`src/rtl/mdu_pkg.sv`:
```
`default_nettype none
// ============================================================================
//  Module      : mdu_pkg
//  Description : Shared op encoding, FSM states and iteration count for the
//                HI/LO multiply/divide unit.
//  Revision    : 1.0  initial release
// ============================================================================
package mdu_pkg;

    localparam int ITER = 32;

    typedef enum logic [1:0] {
        OP_MULT  = 2'd0,
        OP_MULTU = 2'd1,
        OP_DIV   = 2'd2,
        OP_DIVU  = 2'd3
    } mdu_op_e;

    typedef enum logic [1:0] {
        IDLE = 2'd0,
        RUN  = 2'd1,
        FIX  = 2'd2
    } mdu_state_e;

    function automatic logic op_is_div(input mdu_op_e op);
        return (op == OP_DIV) || (op == OP_DIVU);
    endfunction

    function automatic logic op_is_signed(input mdu_op_e op);
        return (op == OP_DIV) || (op == OP_MULT);
    endfunction

endpackage
`default_nettype wire

```
`src/rtl/mdu_step.sv`:
```
`default_nettype none
// ============================================================================
//  Module      : mdu_step
//  Description : One radix-2 iteration on the {acc, op} working pair:
//                shift-add for multiply, restoring compare-subtract for divide.
//  Revision    : 1.0  initial release
// ============================================================================
module mdu_step #(
    parameter int XLEN = 32
) (
    input  logic            i_is_div,
    input  logic [XLEN-1:0] i_acc,
    input  logic [XLEN-1:0] i_op,
    input  logic [XLEN-1:0] i_b,
    output logic [XLEN-1:0] o_acc,
    output logic [XLEN-1:0] o_op
);

    logic [XLEN:0] w_sum;
    logic [XLEN:0] w_rem_s;
    logic [XLEN:0] w_diff;
    logic          w_ge;

    always_comb begin
        // Multiply: op holds the remaining multiplier bits, product low half shifts into op.
        w_sum   = {1'b0, i_acc} + (i_op[0] ? {1'b0, i_b} : '0);
        // Divide: acc is the partial remainder, quotient bits shift into op.
        w_rem_s = {i_acc, i_op[XLEN-1]};
        w_diff  = w_rem_s - {1'b0, i_b};
        w_ge    = (w_rem_s >= {1'b0, i_b});

        if (i_is_div) begin
            o_acc = w_ge ? w_diff[XLEN-1:0] : w_rem_s[XLEN-1:0];
            o_op  = {i_op[XLEN-2:0], w_ge};
        end else begin
            o_acc = w_sum[XLEN:1];
            o_op  = {w_sum[0], i_op[XLEN-1:1]};
        end
    end

endmodule
`default_nettype wire

```
`src/rtl/hilo_mdu.sv`:
```
`default_nettype none
// ============================================================================
//  Module      : hilo_mdu
//  Description : Iterative multiply/divide engine owning HI/LO, with a stall
//                handshake for HI/LO instructions issued while busy.
//  Revision    : 1.0  initial release
// ============================================================================
module hilo_mdu #(
    parameter int XLEN = 32,
    parameter int ITER = 32
) (
    input  logic            clk,
    input  logic            rst,
    input  logic            mult,
    input  logic            multu,
    input  logic            div,
    input  logic            divu,
    input  logic            mthi,
    input  logic            mtlo,
    input  logic            mfhi,
    input  logic            mflo,
    input  logic [XLEN-1:0] rs_in,
    input  logic [XLEN-1:0] rt_in,
    output logic [XLEN-1:0] hilo_out,
    output logic            stall,
    output logic            busy,
    output logic [XLEN-1:0] hi,
    output logic [XLEN-1:0] lo
);

    import mdu_pkg::*;

    localparam int CNT_W = $clog2(ITER);

    mdu_state_e        r_state;
    mdu_state_e        w_state_nxt;
    mdu_op_e           r_op;
    mdu_op_e           w_start_op;
    logic              w_start;
    logic              w_start_signed;
    logic              w_wr_hi;
    logic              w_wr_lo;
    logic              r_neg_a;
    logic              r_neg_b;
    logic [CNT_W-1:0]  r_count;
    logic [XLEN-1:0]   r_acc;
    logic [XLEN-1:0]   r_opnd;
    logic [XLEN-1:0]   r_b;
    logic [XLEN-1:0]   r_hi;
    logic [XLEN-1:0]   r_lo;
    logic [XLEN-1:0]   w_abs_a;
    logic [XLEN-1:0]   w_abs_b;
    logic [XLEN-1:0]   w_acc_nxt;
    logic [XLEN-1:0]   w_op_nxt;
    logic [2*XLEN-1:0] w_prod;
    logic [XLEN-1:0]   w_quo;
    logic [XLEN-1:0]   w_rem;
    logic [XLEN-1:0]   w_hi_res;
    logic [XLEN-1:0]   w_lo_res;

    // Strobe priority: div > divu > mult > multu > mthi > mtlo
    always_comb begin
        w_start    = 1'b1;
        w_start_op = OP_MULTU;
        if (div)        w_start_op = OP_DIV;
        else if (divu)  w_start_op = OP_DIVU;
        else if (mult)  w_start_op = OP_MULT;
        else if (multu) w_start_op = OP_MULTU;
        else            w_start    = 1'b0;
    end

    assign w_start_signed = op_is_signed(w_start_op);
    assign w_wr_hi        = mthi & ~w_start;
    assign w_wr_lo        = mtlo & ~w_start & ~mthi;
    assign w_abs_a        = (w_start_signed && rs_in[XLEN-1]) ? -rs_in : rs_in;
    assign w_abs_b        = (w_start_signed && rt_in[XLEN-1]) ? -rt_in : rt_in;

    mdu_step #(.XLEN(XLEN)) u_step (
        .i_is_div (op_is_div(r_op)),
        .i_acc    (r_acc),
        .i_op     (r_opnd),
        .i_b      (r_b),
        .o_acc    (w_acc_nxt),
        .o_op     (w_op_nxt)
    );

    // Sign correction; the neg flags are only ever set for signed ops.
    always_comb begin
        w_prod = {r_acc, r_opnd};
        if (r_neg_a ^ r_neg_b) w_prod = -w_prod;
        w_quo  = (r_neg_a ^ r_neg_b) ? -r_opnd : r_opnd;
        w_rem  = r_neg_a ? -r_acc : r_acc;
        if (op_is_div(r_op)) begin
            // Zero divisor: the remainder path already rebuilds the dividend.
            w_hi_res = w_rem;
            w_lo_res = (r_b == '0) ? '1 : w_quo;
        end else begin
            w_hi_res = w_prod[2*XLEN-1:XLEN];
            w_lo_res = w_prod[XLEN-1:0];
        end
    end

    always_ff @(posedge clk) begin
        if (rst) r_state <= IDLE;
        else     r_state <= w_state_nxt;
    end

    always_comb begin
        w_state_nxt = r_state;
        case (r_state)
            IDLE:    if (w_start) w_state_nxt = RUN;
            RUN:     if (r_count == CNT_W'(ITER - 1)) w_state_nxt = FIX;
            FIX:     w_state_nxt = IDLE;
            default: w_state_nxt = IDLE;
        endcase
    end

    always_ff @(posedge clk) begin
        if (rst) begin
            r_op    <= OP_MULTU;
            r_neg_a <= 1'b0;
            r_neg_b <= 1'b0;
            r_count <= '0;
            r_acc   <= '0;
            r_opnd  <= '0;
            r_b     <= '0;
            r_hi    <= '0;
            r_lo    <= '0;
        end else begin
            case (r_state)
                IDLE: begin
                    if (w_start) begin
                        r_op    <= w_start_op;
                        r_neg_a <= w_start_signed & rs_in[XLEN-1];
                        r_neg_b <= w_start_signed & rt_in[XLEN-1];
                        r_count <= '0;
                        r_acc   <= '0;
                        r_opnd  <= op_is_div(w_start_op) ? w_abs_a : w_abs_b;
                        r_b     <= op_is_div(w_start_op) ? w_abs_b : w_abs_a;
                    end else if (w_wr_hi) begin
                        r_hi <= rs_in;
                    end else if (w_wr_lo) begin
                        r_lo <= rs_in;
                    end
                end
                RUN: begin
                    r_acc   <= w_acc_nxt;
                    r_opnd  <= w_op_nxt;
                    r_count <= r_count + CNT_W'(1);
                end
                FIX: begin
                    r_hi <= w_hi_res;
                    r_lo <= w_lo_res;
                end
                default: ;
            endcase
        end
    end

    assign busy  = (r_state != IDLE);
    assign stall = busy & (mult | multu | div | divu | mthi | mtlo | mfhi | mflo);
    assign hi    = r_hi;
    assign lo    = r_lo;

    always_comb begin
        hilo_out = '0;
        if (!stall) begin
            if (mfhi)      hilo_out = r_hi;
            else if (mflo) hilo_out = r_lo;
        end
    end

endmodule
`default_nettype wire

```
`config.mk`:
```
export PLATFORM = ihp-sg13g2
export DESIGN_NAME = hilo_mdu
export DESIGN_NICKNAME = d
export VERILOG_FILES = /design/src/rtl/mdu_pkg.sv /design/src/rtl/mdu_step.sv /design/src/rtl/hilo_mdu.sv
export SDC_FILE = /design/constraint.sdc
export NUM_CORES = 1
export LEC_CHECK = 0
export BUFFER_PORTS_ARGS = -buffer_cell sg13g2_buf_4
export CAP_MARGIN = 5
export CORE_MARGIN = 20
export CORE_UTILIZATION = 52
export CTS_BUF_LIST = sg13g2_buf_4 sg13g2_buf_8
export CTS_CLUSTER_DIAMETER = 100
export DETAILED_ROUTE_END_ITERATION = 6
export GPL_TIMING_DRIVEN = 1
export PLACE_DENSITY = 0.71
export SLEW_MARGIN = 20
export SYNTH_ARGS = -nofsm -noshare
export SYNTH_HDL_FRONTEND = slang
export SYNTH_SLANG_ARGS = --single-unit
```
`constraint.sdc`:
```
create_clock -name clk -period 3.48 [get_ports clk]
set_input_delay 0.522 -clock clk [delete_from_list [all_inputs] [get_ports clk]]
set_output_delay 0.522 -clock clk [all_outputs]
set_load 0.02 [all_outputs]
```
==> results of run 1 <==
==> cells by family after synthesis <==
group,Yosys count,share of synthesized area [%]
xor+xnor,244,11.4
other cells,1,0.0234
compound gates,666,21.4
buf+inv,424,11.1
mux,14,0.817
flops,170,26.8
simple gates,1051,28.5
==> per-stage QoR <==
step           worst slack (ps)  cells  utilization [%]  hold WS (ps)  instance area [µm²]
5_1_grt                     185   2884             60.0           326                34900
3_5_place_dp                458   2825             57.9           296                33700
2_1_floorplan               900   2739                -           281                32300
4_1_cts                     428   2884             60.0           304                34900
3_3_place_gp                466   2825             57.9           292                33700
6_report                    399   2884             60.0           300                34900
==> sequential cells by signal, indices dropped and copies added (netlist names) <==
name and flops:
r_acc 32, r_opnd 32, r_op 1, lo 32
hi 32, r_count 5, r_neg_a 1, r_b 32
r_neg_b 1, r_state 2
==> layout make-up <==
cell class | count | share of cell area [%]
Multi-Input combinational cell | 1975 | 55.3
Tie cell | 170 | 3.54
Inverter | 81 | 1.27
Clock buffer | 49 | 3.31
Sequential cell | 170 | 23.9
Clock inverter | 10 | 0.156
Timing Repair Buffer | 429 | 12.5
==> worst reg2reg max path, stage by stage, from the launching register on <==
cell,delay (ps)
dfrbpq_1,250
nor4_2,240
and4_1,250
nand4_1,330
nor4_2,340
nand3b_1,210
o21ai_1,170
o21ai_1,240
a21oi_2,120
buf_1,210
a21oi_1,120
xnor2_1,160
o21ai_1,150
nand2_1,80
a21oi_1,70
==> Yosys cell counts (5+ instances only) <==
cell type	instances
buf_4	32
nand4_1	18
nand3b_1	9
xnor2_1	165
nor2_1	331
or3_1	7
nor4_2	7
and2_1	45
buf_1	263
xor2_1	79
mux2_1	14
nor2b_1	71
o21ai_1	225
a22oi_1	127
or2_1	22
dfrbpq_1	170
a21oi_1	237
nand2_1	271
nand2b_1	83
a21o_1	21
and3_1	16
buf_8	5
or4_1	13
buf_2	39
a221oi_1	54
nor4_1	30
nand3_1	41
inv_1	79
nor3_1	77
==> power by group <==
part,internal [W],switching (W)
logic,0.000439,0.000760
clock network,0.00104,0.000661
registers,0.00275,0.0000907
total,0.00423,0.00151
==> path summary, 6_finish.rpt <==
path,start,to,cells past startpoint
setup reg to reg,r_opnd[1],hi[8],14
setup / recovery,r_opnd[1],hi[8],14
hold reg to reg,r_b[6],r_b[6],2
hold / removal,r_b[6],r_b[6],2
==> per-layer routing <==
layer	up-vias	routed length, µm
Metal3	961	43500
Metal4	25	7280
Metal2	8902	40000
Metal1	9191	-
Metal5	-	297
==> cells in the final DEF, fill, tap and decap left out, drive strengths merged, types with 84 or more instances in the layout <==
master | netlist | final
a21oi | 239 | 239
xnor2 | 165 | 165
a22oi | 127 | 127
nor2 | 331 | 331
tiehi | 1 | 170
buf | 342 | 478
nand2 | 271 | 271
inv | 81 | 91
o21ai | 225 | 225
nand2b | 84 | 84
dfrbpq | 170 | 170
==> summary.md, run 1 <==
| Metric | Value |
|---|---|
| Outcome | `finished, violations left` |
| Failing checks | `fanout limit` |
| DRC | `0` |
| Data arrival, critical path | `3270 ps` |
| GRT Max-Usage Layer | `Metal2` |
| Worst relative slew slack | `73.6%` |
| Power Density | `165 mW/mm²` |
| Via Count | `19,100` |
| Vias/cell | `6.62` |
| Cts hold-fix bufs | `0` |
| Setup Crit Path Kind | `reg2reg` |
| Max-slew violations | `0` |
| Num rows | `63` |
| Worst hold-check path type | `reg2reg` |
| DIE AREA | `0.0809 mm²` |
| Post_cts resized | `0` |
| CP bufs+invs | `1` |
| Vias in the first global route | `18,100` |
| CTS root buffer | `buf_8` |
| Slowest CP cell | `nor4_2` |
| Gpl congestion | `0.595` |
| Sequential fraction of the synthesis area | `26.8%` |
| Top FF cell, synth | `dfrbpq_1` |
| Grt Metal4 use | `0.811%` |
| Crit path max fanout | `8` |
| Delay of the slowest cell on the worst path | `340 ps` |
| Number of distinct library cells after synthesis | `39` |
| I/O pin total | `172` |
| H-tree depth | `5` |
| Area of the multi-input gates | `0.0193 mm²` |
| Synth Register Bits | `170` |
| Area growth syn-to-layout | `12.3%` |
| Mapped Cells | `2,570` |
| Total track usage | `14.4%` |
| Fin. Hold Viols | `0` |
| Crit path cell chain | `nor4_2 > and4_1 > nand4_1 > nor4_2 > nand3b_1 > o21ai_1 > o21ai_1 > a21oi_2 > buf_1 > a21oi_1 > xnor2_1 > o21ai_1 > nand2_1 > a21oi_1` |
| Clock Latency Late Sink | `320 ps` |
| Starting Density | `53.4%` |
| CTS max path bufs | `3` |
| Period utilization | `88.5%` |
| Final min period | `3080 ps` |
| Fin Clk Skew | `11.3 ps` |
| Synthesis Warnings | `1` |
| Clock transition at the registers of the reported paths | `30 ps` |
| # setup viols final | `0` |
| Metal3 Use GR | `24.5%` |
| Max frequency | `0.325 GHz` |
| Initial antenna violation count | `0` |
| TritonCTS clock tree | `done` |
| GRT overflow | `0` |
| RSZ-0062 raised after global routing | `no` |
| Maximum number of pins on one net before global-route repair | `17` |
| Post-CTS Setup Inserts | `0` |
| Leak pwr | `1600 nW` |
| Max-fanout violation count | `1` |
| Layout fillers | `3,361` |
| # diodes | `0` |
| Core area | `0.0582 mm²` |
| CP Capture Type | `flop` |
| Grt Metal2 use | `33.3%` |
| Max rail drop VDD | `4.77 mV` |
| Worst-margin pin slew | `662 ps` |
| Tot Pwr | `0.00574 W` |
| Dpl hpwl | `75,600 µm` |
| Tap Cells | `0` |
| Share of cells above drive strength 1 | `8.43%` |
| Cell accounting for the most synthesized area | `dfrbpq_1` |
| Chip width | `284 µm` |
| Die H | `284 µm` |
| CP Launch Type | `flop` |
| Wire per inst | `31.6 µm` |
| # port buffers | `171` |
| 1st-pass router iterations | `5` |
| Crit path required time | `3670 ps` |
| Final #Nets | `2,950` |
| CTS buffer count | `49` |
| Global-route wire length before repair | `133,000 µm` |
| Cell family with most CP delay | `simple AND/OR/NAND/NOR gates` |
| 1st-iter DRT viols | `1,745` |
| Synth top area cells | `dfrbpq_1 27%, nor2_1 7.7%, xnor2_1 7.7%` |
| Setup TNS | `0 ps` |
| Worst R2R Setup Slack | `400 ps` |
| Antenna Violating Nets Remaining | `0` |
| Syn avg cell area | `12.1 µm²` |
| Synthesized cell area | `0.0311 mm²` |
| Sequential cell area | `0.00833 mm²` |
| Top-area cell type share of the netlist area | `26.8%` |
| CTS sink count | `170` |
| Worst path most repeated cell | `o21ai_1` |
| Final wirelength | `91,100 µm` |
| Max Cap Viol | `0` |
(Power assumes the default switching activity.)
==> inputs of run 2 (changes only) <==
PLACE_DENSITY = default   (was 0.71)
PLACE_DENSITY_LB_ADDON = 0.1   (was default)
==> summary.md, run 2 (synthesis results as in run 1) <==
| Metric | Value |
|---|---|
| Post-DP Area | `0.0336 mm² (was 0.0337 mm²)` |
| Starting Density | `53.4% (unchanged)` |
| # port buffers | `171 (unchanged)` |
| Worst relative slew slack | `70.3% (was 73.6%)` |
| CTS sink count | `170 (unchanged)` |
| CP Capture Type | `flop (unchanged)` |
| Die H | `284 µm (unchanged)` |
| Total track usage | `14.9% (was 14.4%)` |
| Vias in the first global route | `18,300 (was 18,100)` |
| Wire length on Metal2 | `40,200 µm (was 40,000 µm)` |
| # setup viols final | `0 (unchanged)` |
| CTS root buffer | `buf_8 (unchanged)` |
| Chip width | `284 µm (unchanged)` |
| Num rows | `63 (unchanged)` |
| Gpl congestion | `0.597 (was 0.595)` |
| TritonCTS clock tree | `done (unchanged)` |
| Setup Crit Path Kind | `reg2reg (unchanged)` |
| 1st-iter DRT viols | `1,603 (was 1,745)` |
| Share of cells above drive strength 1 | `8.37% (was 8.43%)` |
| Clock transition at the registers of the reported paths | `30 ps (about the same)` |
| DIE AREA | `0.0809 mm² (unchanged)` |
| Global-route wire length before repair | `137,000 µm (was 133,000 µm)` |
| Design area | `0.0348 mm² (was 0.0349 mm²)` |
| Commonest non-fill, non-tap cell in the layout | `nor2_1 (unchanged)` |
| Setup TNS | `0 ps (unchanged)` |
| H-tree depth | `5 (unchanged)` |
| Power Density | `164 mW/mm² (was 165 mW/mm²)` |
| Period utilization | `89.5% (was 88.5%)` |
| RSZ-0062 raised after global routing | `no (unchanged)` |
| Worst R2R Setup Slack | `370 ps (was 400 ps)` |
| 1st-pass router iterations | `7 (was 5)` |
| Outcome | `finished, violations left (unchanged)` |
| Final wirelength | `93,800 µm (was 91,100 µm)` |
| # diodes | `0 (unchanged)` |
| Core area | `0.0582 mm² (unchanged)` |
| Final #Nets | `2,944 (was 2,950)` |
| Post-CTS Setup Inserts | `0 (unchanged)` |
| Via Count | `19,200 (was 19,100)` |
| CTS buffer count | `49 (unchanged)` |
| Worst-margin pin slew | `744 ps (was 662 ps)` |
| Most frequent cells in the layout | `331 x nor2_1, 271 x nand2_1, 250 x buf_1 (was 331 x nor2_1, 271 x nand2_1, 254 x buf_1)` |
| Metal3 WL | `45,900 µm (was 43,500 µm)` |
| Data arrival, critical path | `3310 ps (was 3270 ps)` |
| Fin util | `59.9% (was 60.0%)` |
| Layout fillers | `3,357 (was 3,361)` |
| Dpl hpwl | `77,700 µm (was 75,600 µm)` |
| Crit path max fanout | `8 (unchanged)` |
| Wire per inst | `32.6 µm (was 31.6 µm)` |
| CTS max path bufs | `3 (unchanged)` |
| I/O pin total | `172 (unchanged)` |
| Worst hold-check path type | `reg2reg (unchanged)` |
| Crit path required time | `3680 ps (was 3670 ps)` |
| GRT overflow | `0 (unchanged)` |
| Leak pwr | `1610 nW (was 1600 nW)` |
| Failing checks | `DRC, fanout limit (was fanout limit)` |
| Max frequency | `0.321 GHz (was 0.325 GHz)` |
| Max-slew violations | `0 (unchanged)` |
| Post_cts resized | `0 (unchanged)` |
| Max-fanout violation count | `1 (unchanged)` |
| Vias/cell | `6.66 (was 6.62)` |
| Antenna Violating Nets Remaining | `0 (unchanged)` |
| Max Cap Viol | `0 (unchanged)` |
| Clock Latency Late Sink | `330 ps (was 320 ps)` |
| Tap Cells | `0 (unchanged)` |
| Detail Route Metal4 WL | `7200 µm (was 7280 µm)` |
| Max rail drop VDD | `3.08 mV (was 4.77 mV)` |
| Area growth syn-to-layout | `12.1% (was 12.3%)` |
| Maximum number of pins on one net before global-route repair | `17 (unchanged)` |
| CP Launch Type | `flop (unchanged)` |
| Final min period | `3110 ps (was 3080 ps)` |
| Fin. Hold Viols | `0 (unchanged)` |
| Cts hold-fix bufs | `0 (unchanged)` |
| DRC | `1 (was 0)` |
| Initial antenna violation count | `0 (unchanged)` |
| Fin Clk Skew | `18.6 ps (was 11.3 ps)` |
==> run 2: metal layers <==
layer   GRT usage [%]  vias up  share of wire (%)
Metal2           33.2     8892                 43
Metal3           26.3     1053                 49
Metal4          0.833       51                7.7
Metal5         0.0382        -               0.48
Metal1              -     9169                  -
==> run 2: critical path, stage by stage (launching register included) <==
cell and delay, ps:
dfrbpq_1 250, buf_1 160, nor4_2 200, and4_1 240, nand4_1 270, nor4_2 290
nand3b_1 170, o21ai_1 340, o21ai_1 290, nor3_1 290, a21oi_1 130, xnor2_1 130
o21ai_1 100, nand2_1 70, a21oi_1 80
==> run 2: worst paths after layout <==
kind / depth (start not counted) / end / startpoint
worst min register to register: 1 / r_state[1] / r_count[4]
worst max register to register: 14 / hi[30] / r_opnd[0]
worst max-delay path: 14 / hi[30] / r_opnd[0]
worst min-delay path: 1 / r_state[1] / r_count[4]
==> run 2: cell type report <==
type                    count  area, µm²  area share (%)
clock buffers              49       1160            3.32
repair buffers            423       4310            12.4
tie cells                 170       1230            3.54
multi-input cells        1975      19300            55.4
clock inverters            10       54.4           0.156
inverters                  81        445            1.28
flip-flops and latches    170       8330            23.9
==> run 2: through the flow <==
step / total power (W) / setup WS (ps) / instances / hold slack [ps]
global route: 0.00593 / 101 / 2878 / 326
global placement: 0.00400 / 429 / 2819 / 288
finish: 0.00572 / 367 / 2878 / 304
floorplan: 0.00368 / 900 / 2739 / 281
CTS: 0.00570 / 414 / 2878 / 303
detailed placement: 0.00402 / 422 / 2819 / 292
==> run 2: where the power goes <==
group / total (W) / internal, W / switching [W]
clock: 0.00170 / 0.00104 / 0.000654
combinational: 0.00118 / 0.000437 / 0.000739
sequential: 0.00285 / 0.00275 / 0.000105
total: 0.00572 / 0.00423 / 0.00150
